<file path="src/rtl/wb_commit_cp0.sv">
// +-----------------------------------------------------------------------------+
// | Module : wb_commit_cp0                                                      |
// | Desc   : MIPS write-back stage with CP0 Status/Cause/EPC and commit flush.  |
// | Rev    : 1.0  initial release                                               |
// +-----------------------------------------------------------------------------+
`default_nettype none

module wb_commit_cp0 #(
  parameter logic [31:0] EXC_VECTOR   = 32'h8000_0180,
  parameter int unsigned DRAIN_CYCLES = 3
) (
  input  logic        clk,
  input  logic        rst_n,
  input  logic        MemtoReg_in,
  input  logic        RegWrite_in,
  input  logic [2:0]  MemRead_in,
  input  logic [31:0] Mem_Data_in,
  input  logic [31:0] ALU_Data_in,
  input  logic [4:0]  Reg_Write_in,
  input  logic        MEM_WB_IS_NOP,
  input  logic        overflow_in,
  input  logic [31:0] OPC_in,
  input  logic [4:0]  EXCCODE_in,
  input  logic [31:0] ins_in,
  output logic        rf_we,
  output logic [4:0]  rf_waddr,
  output logic [31:0] rf_wdata,
  output logic        flush,
  output logic        redirect_valid,
  output logic [31:0] redirect_pc,
  output logic [31:0] status_out,
  output logic [31:0] cause_out,
  output logic [31:0] epc_out
);

  localparam logic [31:0] c_eret_word  = 32'h4200_0018;
  localparam logic [10:0] c_mtc0_op    = 11'b010000_00100;
  localparam logic [10:0] c_mfc0_op    = 11'b010000_00000;
  localparam logic [4:0]  c_code_ov    = 5'd12;
  localparam logic [3:0]  c_drain_init = 4'(DRAIN_CYCLES - 1);

  typedef enum logic [0:0] {
    ST_RUN   = 1'b0,
    ST_DRAIN = 1'b1
  } state_t;

  state_t      r_state, w_state_next;
  logic [3:0]  r_drain_cnt, w_drain_cnt_next;
  logic [31:0] r_status, r_cause, r_epc, r_redirect_pc;
  logic        r_redirect_valid, r_flush;

  logic        w_live, w_exc, w_eret, w_mtc0, w_mfc0, w_commit;
  logic [4:0]  w_code, w_rd;
  logic [7:0]  w_byte;
  logic [15:0] w_half;
  logic [31:0] w_load, w_cp0_rdata;

  assign w_live   = !MEM_WB_IS_NOP && (r_state == ST_RUN);
  assign w_exc    = w_live && ((EXCCODE_in != 5'd0) || overflow_in);
  assign w_code   = (EXCCODE_in != 5'd0) ? EXCCODE_in : c_code_ov;
  assign w_eret   = w_live && !w_exc && (ins_in == c_eret_word);
  assign w_mtc0   = w_live && !w_exc && !w_eret && (ins_in[31:21] == c_mtc0_op);
  assign w_mfc0   = w_live && !w_exc && !w_eret && (ins_in[31:21] == c_mfc0_op);
  assign w_commit = w_exc || w_eret;
  assign w_rd     = ins_in[15:11];

  // Load extraction: byte lane from addr[1:0], halfword from addr[1].
  always_comb begin
    w_byte = 8'h00;
    case (ALU_Data_in[1:0])
      2'd0:    w_byte = Mem_Data_in[7:0];
      2'd1:    w_byte = Mem_Data_in[15:8];
      2'd2:    w_byte = Mem_Data_in[23:16];
      default: w_byte = Mem_Data_in[31:24];
    endcase
    w_half = ALU_Data_in[1] ? Mem_Data_in[31:16] : Mem_Data_in[15:0];
    w_load = Mem_Data_in;
    case (MemRead_in)
      3'd2:    w_load = {{24{w_byte[7]}}, w_byte};
      3'd3:    w_load = {24'h000000, w_byte};
      3'd4:    w_load = {{16{w_half[15]}}, w_half};
      3'd5:    w_load = {16'h0000, w_half};
      default: w_load = Mem_Data_in;
    endcase
  end

  always_comb begin
    w_cp0_rdata = 32'h0000_0000;
    case (w_rd)
      5'd12:   w_cp0_rdata = r_status;
      5'd13:   w_cp0_rdata = r_cause;
      5'd14:   w_cp0_rdata = r_epc;
      default: w_cp0_rdata = 32'h0000_0000;
    endcase
  end

  assign rf_we    = rst_n && w_live && !w_exc && !w_eret && !w_mtc0 && RegWrite_in;
  assign rf_waddr = Reg_Write_in;
  assign rf_wdata = w_mfc0 ? w_cp0_rdata : (MemtoReg_in ? w_load : ALU_Data_in);

  always_comb begin
    w_state_next     = r_state;
    w_drain_cnt_next = r_drain_cnt;
    case (r_state)
      ST_RUN: begin
        if (w_commit) begin
          w_state_next     = ST_DRAIN;
          w_drain_cnt_next = c_drain_init;
        end
      end
      ST_DRAIN: begin
        if (r_drain_cnt == 4'd0) w_state_next = ST_RUN;
        else                     w_drain_cnt_next = r_drain_cnt - 4'd1;
      end
      default: w_state_next = ST_RUN;
    endcase
  end

  always_ff @(posedge clk or negedge rst_n) begin
    if (!rst_n) begin
      r_state          <= ST_RUN;
      r_drain_cnt      <= 4'd0;
      r_flush          <= 1'b0;
      r_redirect_valid <= 1'b0;
      r_redirect_pc    <= 32'h0000_0000;
    end else begin
      r_state          <= w_state_next;
      r_drain_cnt      <= w_drain_cnt_next;
      r_flush          <= (w_state_next == ST_DRAIN);
      r_redirect_valid <= w_commit;
      if (w_commit) r_redirect_pc <= w_exc ? EXC_VECTOR : r_epc;
    end
  end

  // MTC0 source operand arrives on the ALU result path (rt forwarded through EX).
  always_ff @(posedge clk or negedge rst_n) begin
    if (!rst_n) begin
      r_status <= 32'h0000_0000;
      r_cause  <= 32'h0000_0000;
      r_epc    <= 32'h0000_0000;
    end else if (w_exc) begin
      r_cause[6:2] <= w_code;
      if (!r_status[1]) r_epc <= OPC_in;
      r_status[1]  <= 1'b1;
    end else if (w_eret) begin
      r_status[1] <= 1'b0;
    end else if (w_mtc0) begin
      case (w_rd)
        5'd12:   r_status     <= ALU_Data_in;
        5'd13:   r_cause[9:8] <= ALU_Data_in[9:8];
        5'd14:   r_epc        <= ALU_Data_in;
        default: ;
      endcase
    end
  end

  assign flush          = r_flush;
  assign redirect_valid = r_redirect_valid;
  assign redirect_pc    = r_redirect_pc;
  assign status_out     = r_status;
  assign cause_out      = r_cause;
  assign epc_out        = r_epc;

endmodule

`default_nettype wire
</file>
<file path="config.mk">
export PLATFORM = ihp-sg13g2
export DESIGN_NAME = wb_commit_cp0
export DESIGN_NICKNAME = d
export VERILOG_FILES = /design/src/rtl/wb_commit_cp0.sv
export SDC_FILE = /design/constraint.sdc
export NUM_CORES = 1
export LEC_CHECK = 0
export CAP_MARGIN = 0
export CORE_MARGIN = 24
export CORE_UTILIZATION = 57
export CTS_CLUSTER_SIZE = 4
export DETAILED_ROUTE_END_ITERATION = 10
export DONT_BUFFER_PORTS = 1
export PLACE_DENSITY = 0.78
export SLEW_MARGIN = 10
export SYNTH_ARGS = -nofsm -noshare
export SYNTH_HDL_FRONTEND = slang
export SYNTH_SLANG_ARGS = --single-unit
export TNS_END_PERCENT = 30
</file>
<file path="constraint.sdc">
create_clock -name clk -period 1.8 [get_ports clk]
set_input_delay 0.45 -clock clk [delete_from_list [all_inputs] [get_ports clk]]
set_output_delay 0.45 -clock clk [all_outputs]
set_load 0.1 [all_outputs]
</file>
==> results.sh, run 1 <==
export IMPL_status="finished, violations left"
export IMPL_violations="max-fanout violations, negative setup slack"
export IMPL_place_hpwl_um=30600
export IMPL_die_height_um=196
export IMPL_rsz0062_at_grt="yes"
export IMPL_wirelength_metal2_um=18400
export IMPL_crit_path_end_kind="output pin"
export IMPL_antenna_found_initial=0
export IMPL_grtUsageTotal=0.127
export IMPL_seqPwrFrac=0.433
export IMPL_seq_area_frac_synth=0.427
export IMPL_tap_cells=0
export IMPL_h_tree_depth=4
export IMPL_yosysMostFrequentCell="mux2_1"
export IMPL_worst_slack_ps=-217
export IMPL_clock_sinks=109
export IMPL_clockPowerShare=0.236
export IMPL_grt_start_max_net_pins=111
export IMPL_reg2reg_depth=8
export IMPL_synth_area_leaders="dfrbpq_1, mux2_1, a21o_1"
export IMPL_portBuffers=0
export IMPL_grt_overflow=0
export IMPL_pwr_share_comb=0.331
export IMPL_ys_flop_type="dfrbpq_1"
export IMPL_ys_ff_latch=109
export IMPL_num_vias=6253
export IMPL_fin_crit_sh=1.12
export IMPL_max_cap_violations=0
export IMPL_clk_pin_slew_ps=30
export IMPL_criticalPathCategory="in -> out"
export IMPL_r2r_slack_ps=150
export IMPL_grt_pass1_vias=6159
export IMPL_finalSetupViolations=32
export IMPL_r2r_start="flush"
export IMPL_routed_wl_um=37700
export IMPL_area_growth_pct=20.8
export IMPL_syn_cell_area_sq_mm=0.0125
export IMPL_cts_tree="done"
export IMPL_slew_violations=0
export IMPL_power_density_mw_per_mm2=603
export IMPL_numCtsBuffers=17
export IMPL_fin_skew_ps=8.38
export IMPL_ys_top_cells_by_count="mux2_1, dfrbpq_1, buf_1"
export IMPL_syn_area_per_cell_sq_um=18.1
export IMPL_start_util=0.589
export IMPL_power_total_mw=9.13
export IMPL_drive_gt1_frac=0.133
export IMPL_core_rowCount=38
export IMPL_finalNonFillerCells=870
export IMPL_cp_required_ps=1350
export IMPL_die_w_um=196
export IMPL_crit_path_start_kind="primary input"
export IMPL_wl_metal3_um=16700
export IMPL_drtAntennaViolNets=0
export IMPL_wl_per_cell_um=43.3
export IMPL_crit_fanout=6
export IMPL_hold_viol_final=0
export IMPL_final_nets=1004
export IMPL_synth_cells=692
export IMPL_p_leak_nw=512
export IMPL_max_slew_margin=0.759
export IMPL_drc=0
export IMPL_io_pins=315
export IMPL_irDropWorstVdd_mv=16.1
export IMPL_worstMarginPinSlew_ps=604
export IMPL_drtIter0Drc=608
export IMPL_place_inst=835
export IMPL_swShare=0.343
export IMPL_finalCriticalPeriod_ps=2020
export IMPL_switchingPower_mw=3.13
export IMPL_cts_root_buf="buf_8"
export IMPL_first_pass_iters=5
export IMPL_grt_pass1_wl_um=53000
export IMPL_fp_coreArea_sq_mm=0.0212
export IMPL_yosys_warnings=1
export IMPL_gp_congestion=0.663
export IMPL_clk_path_buf_depth=2
export IMPL_synth_cell_type_count=33
export IMPL_worstSkewPairLatency_ps=310
export IMPL_holdBufCountCts=0
export IMPL_avgViaCountPerCell=7.19
export IMPL_diodes=0
export IMPL_fillers=914
export IMPL_drv_fanout=1
export IMPL_synth_top_cell_by_area="dfrbpq_1"
export IMPL_rr_endpoint="epc_out[14]"
export IMPL_hp_class="in -> async"
export IMPL_max_freq_ghz=0.496
export IMPL_intPower_mw=5.99
export IMPL_die_area_sq_mm=0.0385
export IMPL_wl_metal4_um=2470
export IMPL_synth_top_area_share=0.427
export IMPL_worstPathArrival_ps=1570
[flip-flops by register name, summed over array words and instances, names as in the netlist]
| name | cells |
|---|---|
| status_out | 32 |
| cause_out | 7 |
| flush | 1 |
| r_drain_cnt | 4 |
| redirect_pc | 32 |
| redirect_valid | 1 |
| epc_out | 32 |
[power by group through the flow]
stage               sequential [mW]  combinational (mW)  clock, mW
floorplan                      5.19                1.24          0
global placement               3.96                2.97          0
detailed placement             3.97                3.01          0
CTS                            3.95                3.03       2.16
global route                   3.97                3.15       2.26
finish                         3.95                3.02       2.15
[cell families after synthesis]
group	count (synthesis)	synth area share
and+or+nand+nor	178	0.138
muxes	132	0.191
DFF	109	0.427
xor gates and xnor gates	1	0.00116
other	1	0.000580
buffers and inverters	111	0.0941
AOI/OAI and AO/OA	160	0.148
[layout by cell type (no fill, tap or decap), drive strengths merged]
master  count
nand2      35
a21o       54
dfrbpq    109
or3         1
and4        2
xor2        1
and2       11
and3       33
nand3       2
nand4       5
buf       242
nor2       33
nor2b       7
o21ai      34
or2        12
a22oi      25
nand3b      5
or4         1
inv        23
a21oi      18
tielo      25
nand2b     11
nor3        9
a221oi     29
mux2      132
nor4       11
[what timing repair did]
| item | in CTS | in global routing |
|---|---|---|
| setup buffers | 1 | 2 |
| gates resized for setup | 7 | 10 |
| endpoints found under the setup margin | 33 | 33 |
| gates cloned | 0 | 0 |
| pin swaps | 2 | 15 |
[final cells by class]
class | count | area (sq um) | area share
Inverter | 20 | 109 | 0.00720
Multi-Input combinational cell | 471 | 6040 | 0.399
Sequential cell | 109 | 5340 | 0.353
Clock buffer | 29 | 836 | 0.0553
Tie cell | 25 | 181 | 0.0120
Clock inverter | 3 | 16.3 | 0.00108
Timing Repair Buffer | 213 | 2600 | 0.172
[metal layers]
layer / share of wire / track usage / up-vias
Metal3: 0.44 / 0.201 / 334
Metal5: 0.0010 / 0 / -
Metal1: - / - / 2886
Metal4: 0.066 / 0.00868 / 5
Metal2: 0.49 / 0.312 / 3028
[through the flow]
| stage | TNS [ps] | worst slack [ps] | instance area (sq um) | utilization | hold WS (ps) |
|---|---|---|---|---|---|
| floorplan | -11120 | -415 | 12800 | - | 278 |
| global placement | -10800 | -216 | 14100 | 0.664 | 295 |
| global route | -8000 | -277 | 15100 | 0.712 | 237 |
| CTS | -5710 | -212 | 15000 | 0.707 | 251 |
| detailed placement | -14200 | -320 | 14100 | 0.664 | 304 |
| finish | -5910 | -217 | 15100 | 0.712 | 270 |
[worst max-delay path by stage]
stage / slack, ps / endpoint / depth (start not counted) / start
after floorplan: -410 / rf_wdata[15] / 7 / MemRead_in[1]
after detailed placement: -320 / rf_wdata[16] / 8 / ins_in[27]
final: -220 / rf_wdata[9] / 9 / EXCCODE_in[3]
after global routing: -280 / rf_wdata[10] / 8 / EXCCODE_in[3]
after CTS: -210 / rf_wdata[29] / 8 / EXCCODE_in[3]
after global placement: -220 / rf_wdata[16] / 8 / ins_in[27]
[critical path, stage by stage]
cell     delay, ps
or4_1          210
nor3_2         120
buf_2          120
nand3_1        110
buf_8          130
buf_8           80
or2_1          110
o21ai_1         70
buf_8          150
Note: power is estimated with default switching activity, not from simulation.
==> run 2: changes to the inputs <==
--- a/config.mk
+++ b/config.mk
@@ -7,11 +7,11 @@
 export LEC_CHECK = 0
 export CAP_MARGIN = 0
 export CORE_MARGIN = 24
-export CORE_UTILIZATION = 57
+export CORE_UTILIZATION = 64
 export CTS_CLUSTER_SIZE = 4
 export DETAILED_ROUTE_END_ITERATION = 10
 export DONT_BUFFER_PORTS = 1
-export PLACE_DENSITY = 0.78
+export PLACE_DENSITY = 0.83
 export SLEW_MARGIN = 10
 export SYNTH_ARGS = -nofsm -noshare
 export SYNTH_HDL_FRONTEND = slang
==> constraint.sdc (replaced) <==
create_clock -name clk -period 2.2 [get_ports clk]
set_input_delay 0.55 -clock clk [delete_from_list [all_inputs] [get_ports clk]]
set_output_delay 0.55 -clock clk [all_outputs]
set_load 0.1 [all_outputs]
==> run 2 against run 1 <==
  * The run still ends with max-fanout violations, negative setup slack unresolved
  * Register-to-register slack improved by 170 ps
  * Critical path depth unchanged
  * Flip-flop and latch count unchanged
  * Global-route usage increased by 0.66 points
  * Hold slack improved by 61 ps
  * Die area decreased by 8.3%
  * Clock skew decreased by 2.2 ps
  * Critical path type unchanged
==> results.sh, run 2 (synthesis results as in run 1) <==
export IMPL_power_density_mw_per_mm2=507
export IMPL_grt_start_max_net_pins=111
export IMPL_cts_tree="done"
export IMPL_final_nets=973
export IMPL_crit_fanout=8
export IMPL_io_pins=315
export IMPL_diodes=0
export IMPL_grt_pass1_vias=6094
export IMPL_hold_viol_final=0
export IMPL_drtIter0Drc=588
export IMPL_final_cell_mix="mux2_1, buf_1, dfrbpq_1, a21o_1, buf_8"
export IMPL_grtUsageTotal=0.134
export IMPL_drv_fanout=1
export IMPL_clock_sinks=109
export IMPL_status="finished, violations left"
export IMPL_start_util=0.659
export IMPL_layout_commonest_cell="mux2_1"
export IMPL_endpoint="rf_wdata[3]"
export IMPL_grt_overflow=0
export IMPL_finalCriticalPeriod_ps=2200
export IMPL_seqPwrFrac=0.435
export IMPL_cp_required_ps=1650
export IMPL_core_rowCount=36
export IMPL_worstMarginPinSlew_ps=496
export IMPL_fillers=756
export IMPL_wl_per_cell_um=43.7
export IMPL_die_area_sq_mm=0.0353
export IMPL_rsz0062_at_grt="yes"
export IMPL_drive_gt1_frac=0.114
export IMPL_clk_pin_slew_ps=30
export IMPL_tap_cells=0
export IMPL_routed_wl_um=36700
export IMPL_reg2reg_depth=8
export IMPL_r2r_start="flush"
export IMPL_die_height_um=188
export IMPL_finalSetupViolations=1
export IMPL_place_hpwl_um=29600
export IMPL_gp_congestion=0.628
export IMPL_first_pass_iters=7
export IMPL_dp_slack_ps=-70.9
export IMPL_crit_path_end_kind="output pin"
export IMPL_antenna_found_initial=0
export IMPL_holdBufCountCts=0
export IMPL_drc=0
export IMPL_avgViaCountPerCell=7.41
export IMPL_fin_crit_sh=1.00
export IMPL_multi_input_comb_area_sq_mm=0.00602
export IMPL_worstPathArrival_ps=1650
export IMPL_grt_pass1_wl_um=52100
export IMPL_max_slew_margin=0.802
export IMPL_p_leak_nw=394
export IMPL_h_tree_depth=4
export IMPL_rr_endpoint="epc_out[5]"
export IMPL_worst_slack_ps=-3.18
export IMPL_switchingPower_mw=2.55
export IMPL_irDropWorstVdd_mv=10.3
export IMPL_fin_skew_ps=6.13
export IMPL_max_freq_ghz=0.454
export IMPL_cts_root_buf="buf_8"
export IMPL_criticalPathCategory="in -> out"
export IMPL_startpoint="EXCCODE_in[3]"
export IMPL_die_w_um=188
export IMPL_slew_violations=0
export IMPL_fp_coreArea_sq_mm=0.0190
export IMPL_portBuffers=0
export IMPL_violations="max-fanout violations, negative setup slack"
export IMPL_finish_utilization=0.770
export IMPL_register_area_sq_mm=0.00534
export IMPL_intPower_mw=4.88
export IMPL_swShare=0.343
export IMPL_hp_class="reg -> reg"
export IMPL_pwr_share_comb=0.327
export IMPL_worstHoldPathCells=2
export IMPL_clockPowerShare=0.238
export IMPL_crit_path_start_kind="primary input"
export IMPL_worstSkewPairLatency_ps=300
export IMPL_numCtsBuffers=17
export IMPL_max_cap_violations=0
export IMPL_r2r_slack_ps=320
export IMPL_area_growth_pct=17.0
export IMPL_clk_path_buf_depth=2
export IMPL_num_vias=6215
export IMPL_drtAntennaViolNets=0
run 2: cell types whose count changed in the layout (fill, tap and decap cells not counted), sizes merged:
cell	previous run	this run
buf	242	211
run 2: layout make-up:
cell class / count / area share
Clock inverter: 3 / 0.00112
Sequential cell: 109 / 0.365
Tie cell: 25 / 0.0124
Clock buffer: 29 / 0.0571
Inverter: 20 / 0.00743
Timing Repair Buffer: 182 / 0.146
Multi-Input combinational cell: 471 / 0.411
run 2: worst min-delay path by stage:
stage / from / end
finish: r_drain_cnt[3] / r_drain_cnt[3]
global route: ALU_Data_in[10] / status_out[10]
CTS: r_drain_cnt[3] / r_drain_cnt[3]
detailed placement: r_drain_cnt[3] / r_drain_cnt[3]
global placement: r_drain_cnt[3] / r_drain_cnt[3]
floorplan: r_drain_cnt[3] / r_drain_cnt[3]
run 2: layer usage:
metal / track usage / wire length (um) / part of all wire / up-vias
Metal5: 0 / 33 / 0.00090 / -
Metal4: 0.0129 / 2490 / 0.068 / 7
Metal3: 0.207 / 16100 / 0.44 / 373
Metal2: 0.330 / 18000 / 0.49 / 3013
Metal1: - / - / - / 2822
run 2: repair_timing:
| item | in CTS | in global routing |
|---|---|---|
| setup buffers | 2 | 6 |
| pin swaps | 2 | 19 |
| endpoints found under the setup margin | 23 | 20 |
| resized for setup | 3 | 2 |
run 2: power by group through the flow:
| stage | Clock (mW) | Sequential (mW) | Combinational (mW) |
|---|---|---|---|
| finish | 1.77 | 3.23 | 2.43 |
| global route | 1.84 | 3.25 | 2.54 |
| detailed placement | 0 | 3.25 | 2.42 |
| global placement | 0 | 3.23 | 2.38 |
| floorplan | 0 | 4.25 | 1.02 |
| CTS | 1.77 | 3.23 | 2.43 |
run 2: stage by stage:
| stage | TNS (ps) | instances | power (mW) | hold slack, ps | instance area, sq um |
|---|---|---|---|---|---|
| after floorplan | -4560 | 716 | 5.27 | 278 | 12800 |
| after global routing | -177 | 839 | 7.63 | 350 | 14600 |
| after global placement | -9.03 | 799 | 5.61 | 293 | 13700 |
| after CTS | 0 | 833 | 7.44 | 328 | 14600 |
| final | -3.18 | 839 | 7.43 | 331 | 14600 |
| after detailed placement | -334 | 799 | 5.67 | 315 | 13700 |
run 2: critical path, stage by stage:
cell and delay, ps:
or4_1 220, nor3_2 100, buf_2 120, nand3_1 90
buf_4 130, buf_8 90, or2_1 110, o21ai_1 80
buf_8 160
==> run 3: changes to the inputs <==
--- a/config.mk
+++ b/config.mk
@@ -11,7 +11,7 @@
 export CTS_CLUSTER_SIZE = 4
 export DETAILED_ROUTE_END_ITERATION = 10
 export DONT_BUFFER_PORTS = 1
-export PLACE_DENSITY = 0.83
+export PLACE_DENSITY = 0.91
 export SLEW_MARGIN = 10
 export SYNTH_ARGS = -nofsm -noshare
 export SYNTH_HDL_FRONTEND = slang
==> run 3 against run 2 <==
  * Clock skew decreased by 1.4 ps
  * Critical endpoint is now rf_wdata[29]
  * Cell count is 0.95% higher
  * First-iteration DRC count grew 31%
  * Hold slack better by 2.9 ps
  * The flow still finishes with violations (max-fanout violations, negative setup slack)
  * Wire length rose by 7.7%
  * Largest power group unchanged
  * Maximum frequency down 0.66%
  * Highest routed layer unchanged
  * Largest cell class unchanged
  * Critical path type unchanged
  * Sequential share of layout area down 0.22 points
  * Final area grew 0.62%
  * Clock power about the same
==> results.sh, run 3 (synthesis results as in run 1) <==
export IMPL_status="finished, violations left"
export IMPL_violations="max-fanout violations, negative setup slack"
export IMPL_fp_coreArea_sq_mm=0.0190
export IMPL_p_leak_nw=401
export IMPL_worstPathArrival_ps=1670
export IMPL_die_height_um=188
export IMPL_final_cell_mix="buf_1, mux2_1, dfrbpq_1, a21o_1, buf_8"
export IMPL_power_density_mw_per_mm2=508
export IMPL_fin_tns_setup_ps=-33.0
export IMPL_wl_metal3_um=16100
export IMPL_wirelength_metal2_um=19100
export IMPL_grt_overflow=0
export IMPL_final_nets=981
export IMPL_first_pass_iters=5
export IMPL_max_freq_ghz=0.451
export IMPL_r2r_slack_ps=190
export IMPL_finish_utilization=0.775
export IMPL_num_vias=6663
export IMPL_worstMarginPinSlew_ps=529
export IMPL_dp_slack_ps=-124
export IMPL_worstHoldStart="r_drain_cnt[3]"
export IMPL_power_total_mw=7.49
export IMPL_die_area_sq_mm=0.0353
export IMPL_hold_viol_final=0
export IMPL_grt_start_max_net_pins=111
export IMPL_grtUsageTotal=0.142
export IMPL_die_w_um=188
export IMPL_clk_path_buf_depth=2
export IMPL_r2r_start="flush"
export IMPL_routed_wl_um=39500
export IMPL_slew_violations=0
export IMPL_core_rowCount=36
export IMPL_gp_congestion=0.646
export IMPL_layout_commonest_cell="buf_1"
export IMPL_drtAntennaViolNets=0
export IMPL_grt_pass1_vias=6157
export IMPL_hold_end="r_drain_cnt[3]"
export IMPL_fin_crit_sh=1.01
export IMPL_max_slew_margin=0.789
export IMPL_fin_skew_ps=4.70
export IMPL_avgViaCountPerCell=7.87
export IMPL_worstHoldPathCells=2
export IMPL_criticalPathCategory="in -> out"
export IMPL_hp_class="reg -> reg"
export IMPL_reg2reg_depth=18
export IMPL_cts_tree="done"
export IMPL_portBuffers=0
export IMPL_diodes=0
export IMPL_finalSetupViolations=3
export IMPL_final_area_sq_mm=0.0147
export IMPL_place_hpwl_um=30800
export IMPL_crit_fanout=5
export IMPL_clock_sinks=109
export IMPL_crit_path_end_kind="output pin"
export IMPL_place_area_sq_mm=0.0136
export IMPL_drc=0
export IMPL_wl_metal4_um=4210
export IMPL_drv_fanout=1
export IMPL_multi_input_comb_area_sq_mm=0.00603
export IMPL_max_cap_violations=0
export IMPL_irDropWorstVdd_mv=4.33
export IMPL_cp_required_ps=1650
export IMPL_tap_cells=0
export IMPL_fillers=704
export IMPL_area_growth_pct=17.7
export IMPL_wl_per_cell_um=46.6
export IMPL_numCtsBuffers=17
export IMPL_crit_path_start_kind="primary input"
export IMPL_clk_pin_slew_ps=30
export IMPL_drive_gt1_frac=0.123
export IMPL_cts_root_buf="buf_8"
export IMPL_worstSkewPairLatency_ps=300
export IMPL_register_area_sq_mm=0.00534
export IMPL_worst_slack_ps=-17.8
export IMPL_finalCriticalPeriod_ps=2220
export IMPL_rr_endpoint="redirect_pc[2]"
export IMPL_grt_pass1_wl_um=54500
export IMPL_start_util=0.659
export IMPL_rsz0062_at_grt="yes"
export IMPL_antenna_found_initial=0
export IMPL_io_pins=315
export IMPL_h_tree_depth=4
export IMPL_drtIter0Drc=773
-- run 3: cell types whose count changed in the layout (fill, tap and decap cells not counted), sizes merged --
cell / previous run / this run
buf: 211 / 219
-- run 3: worst max-delay path by stage --
stage                   endpoint           start
detailed placement  rf_wdata[30]      ins_in[27]
global route        rf_wdata[19]  ALU_Data_in[1]
CTS                 rf_wdata[11]   EXCCODE_in[3]
finish              rf_wdata[29]   EXCCODE_in[3]
floorplan           rf_wdata[15]   MemRead_in[1]
global placement    rf_wdata[30]      ins_in[27]
-- run 3: worst max-delay path, cell delays in order --
cell and delay, ps:
or4_1 220, nor3_2 100, and2_2 160, and3_2 210, buf_4 140, a21o_1 150, buf_8 130
-- run 3: report_power, final --
part / switching, mW / internal [mW]
registers: 0.138 / 3.10
clock network: 0.605 / 1.15
logic: 1.85 / 0.637
total: 2.59 / 4.89
-- run 3: final cells by class --
| cell class | instances | area share |
|---|---|---|
| clock buffer | 29 | 0.0568 |
| clock inverter | 3 | 0.00111 |
| inverter | 20 | 0.00739 |
| multi-input combinational | 471 | 0.409 |
| sequential | 109 | 0.363 |
| tie | 25 | 0.0123 |
| timing repair buffer | 190 | 0.150 |
-- run 3: per-stage QoR --
stage	hold WS [ps]	std cells
floorplan	278	716
global placement	291	797
detailed placement	325	797
CTS	334	830
global route	352	847
finish	334	847
-- run 3: layer usage --
| layer | global-route usage | share of wire |
|---|---|---|
| Metal2 | 0.370 | 0.48 |
| Metal3 | 0.200 | 0.41 |
| Metal4 | 0.0180 | 0.11 |
| Metal5 | 0 | 0.0021 |
-- run 3: repair_timing --
item | 4_1_cts | 5_1_grt
pin swaps | 2 | 19
hold buffers | 0 | 0
setup endpoints to repair | 27 | 32
setup buffers | 1 | 18
resized for setup | 5 | 15
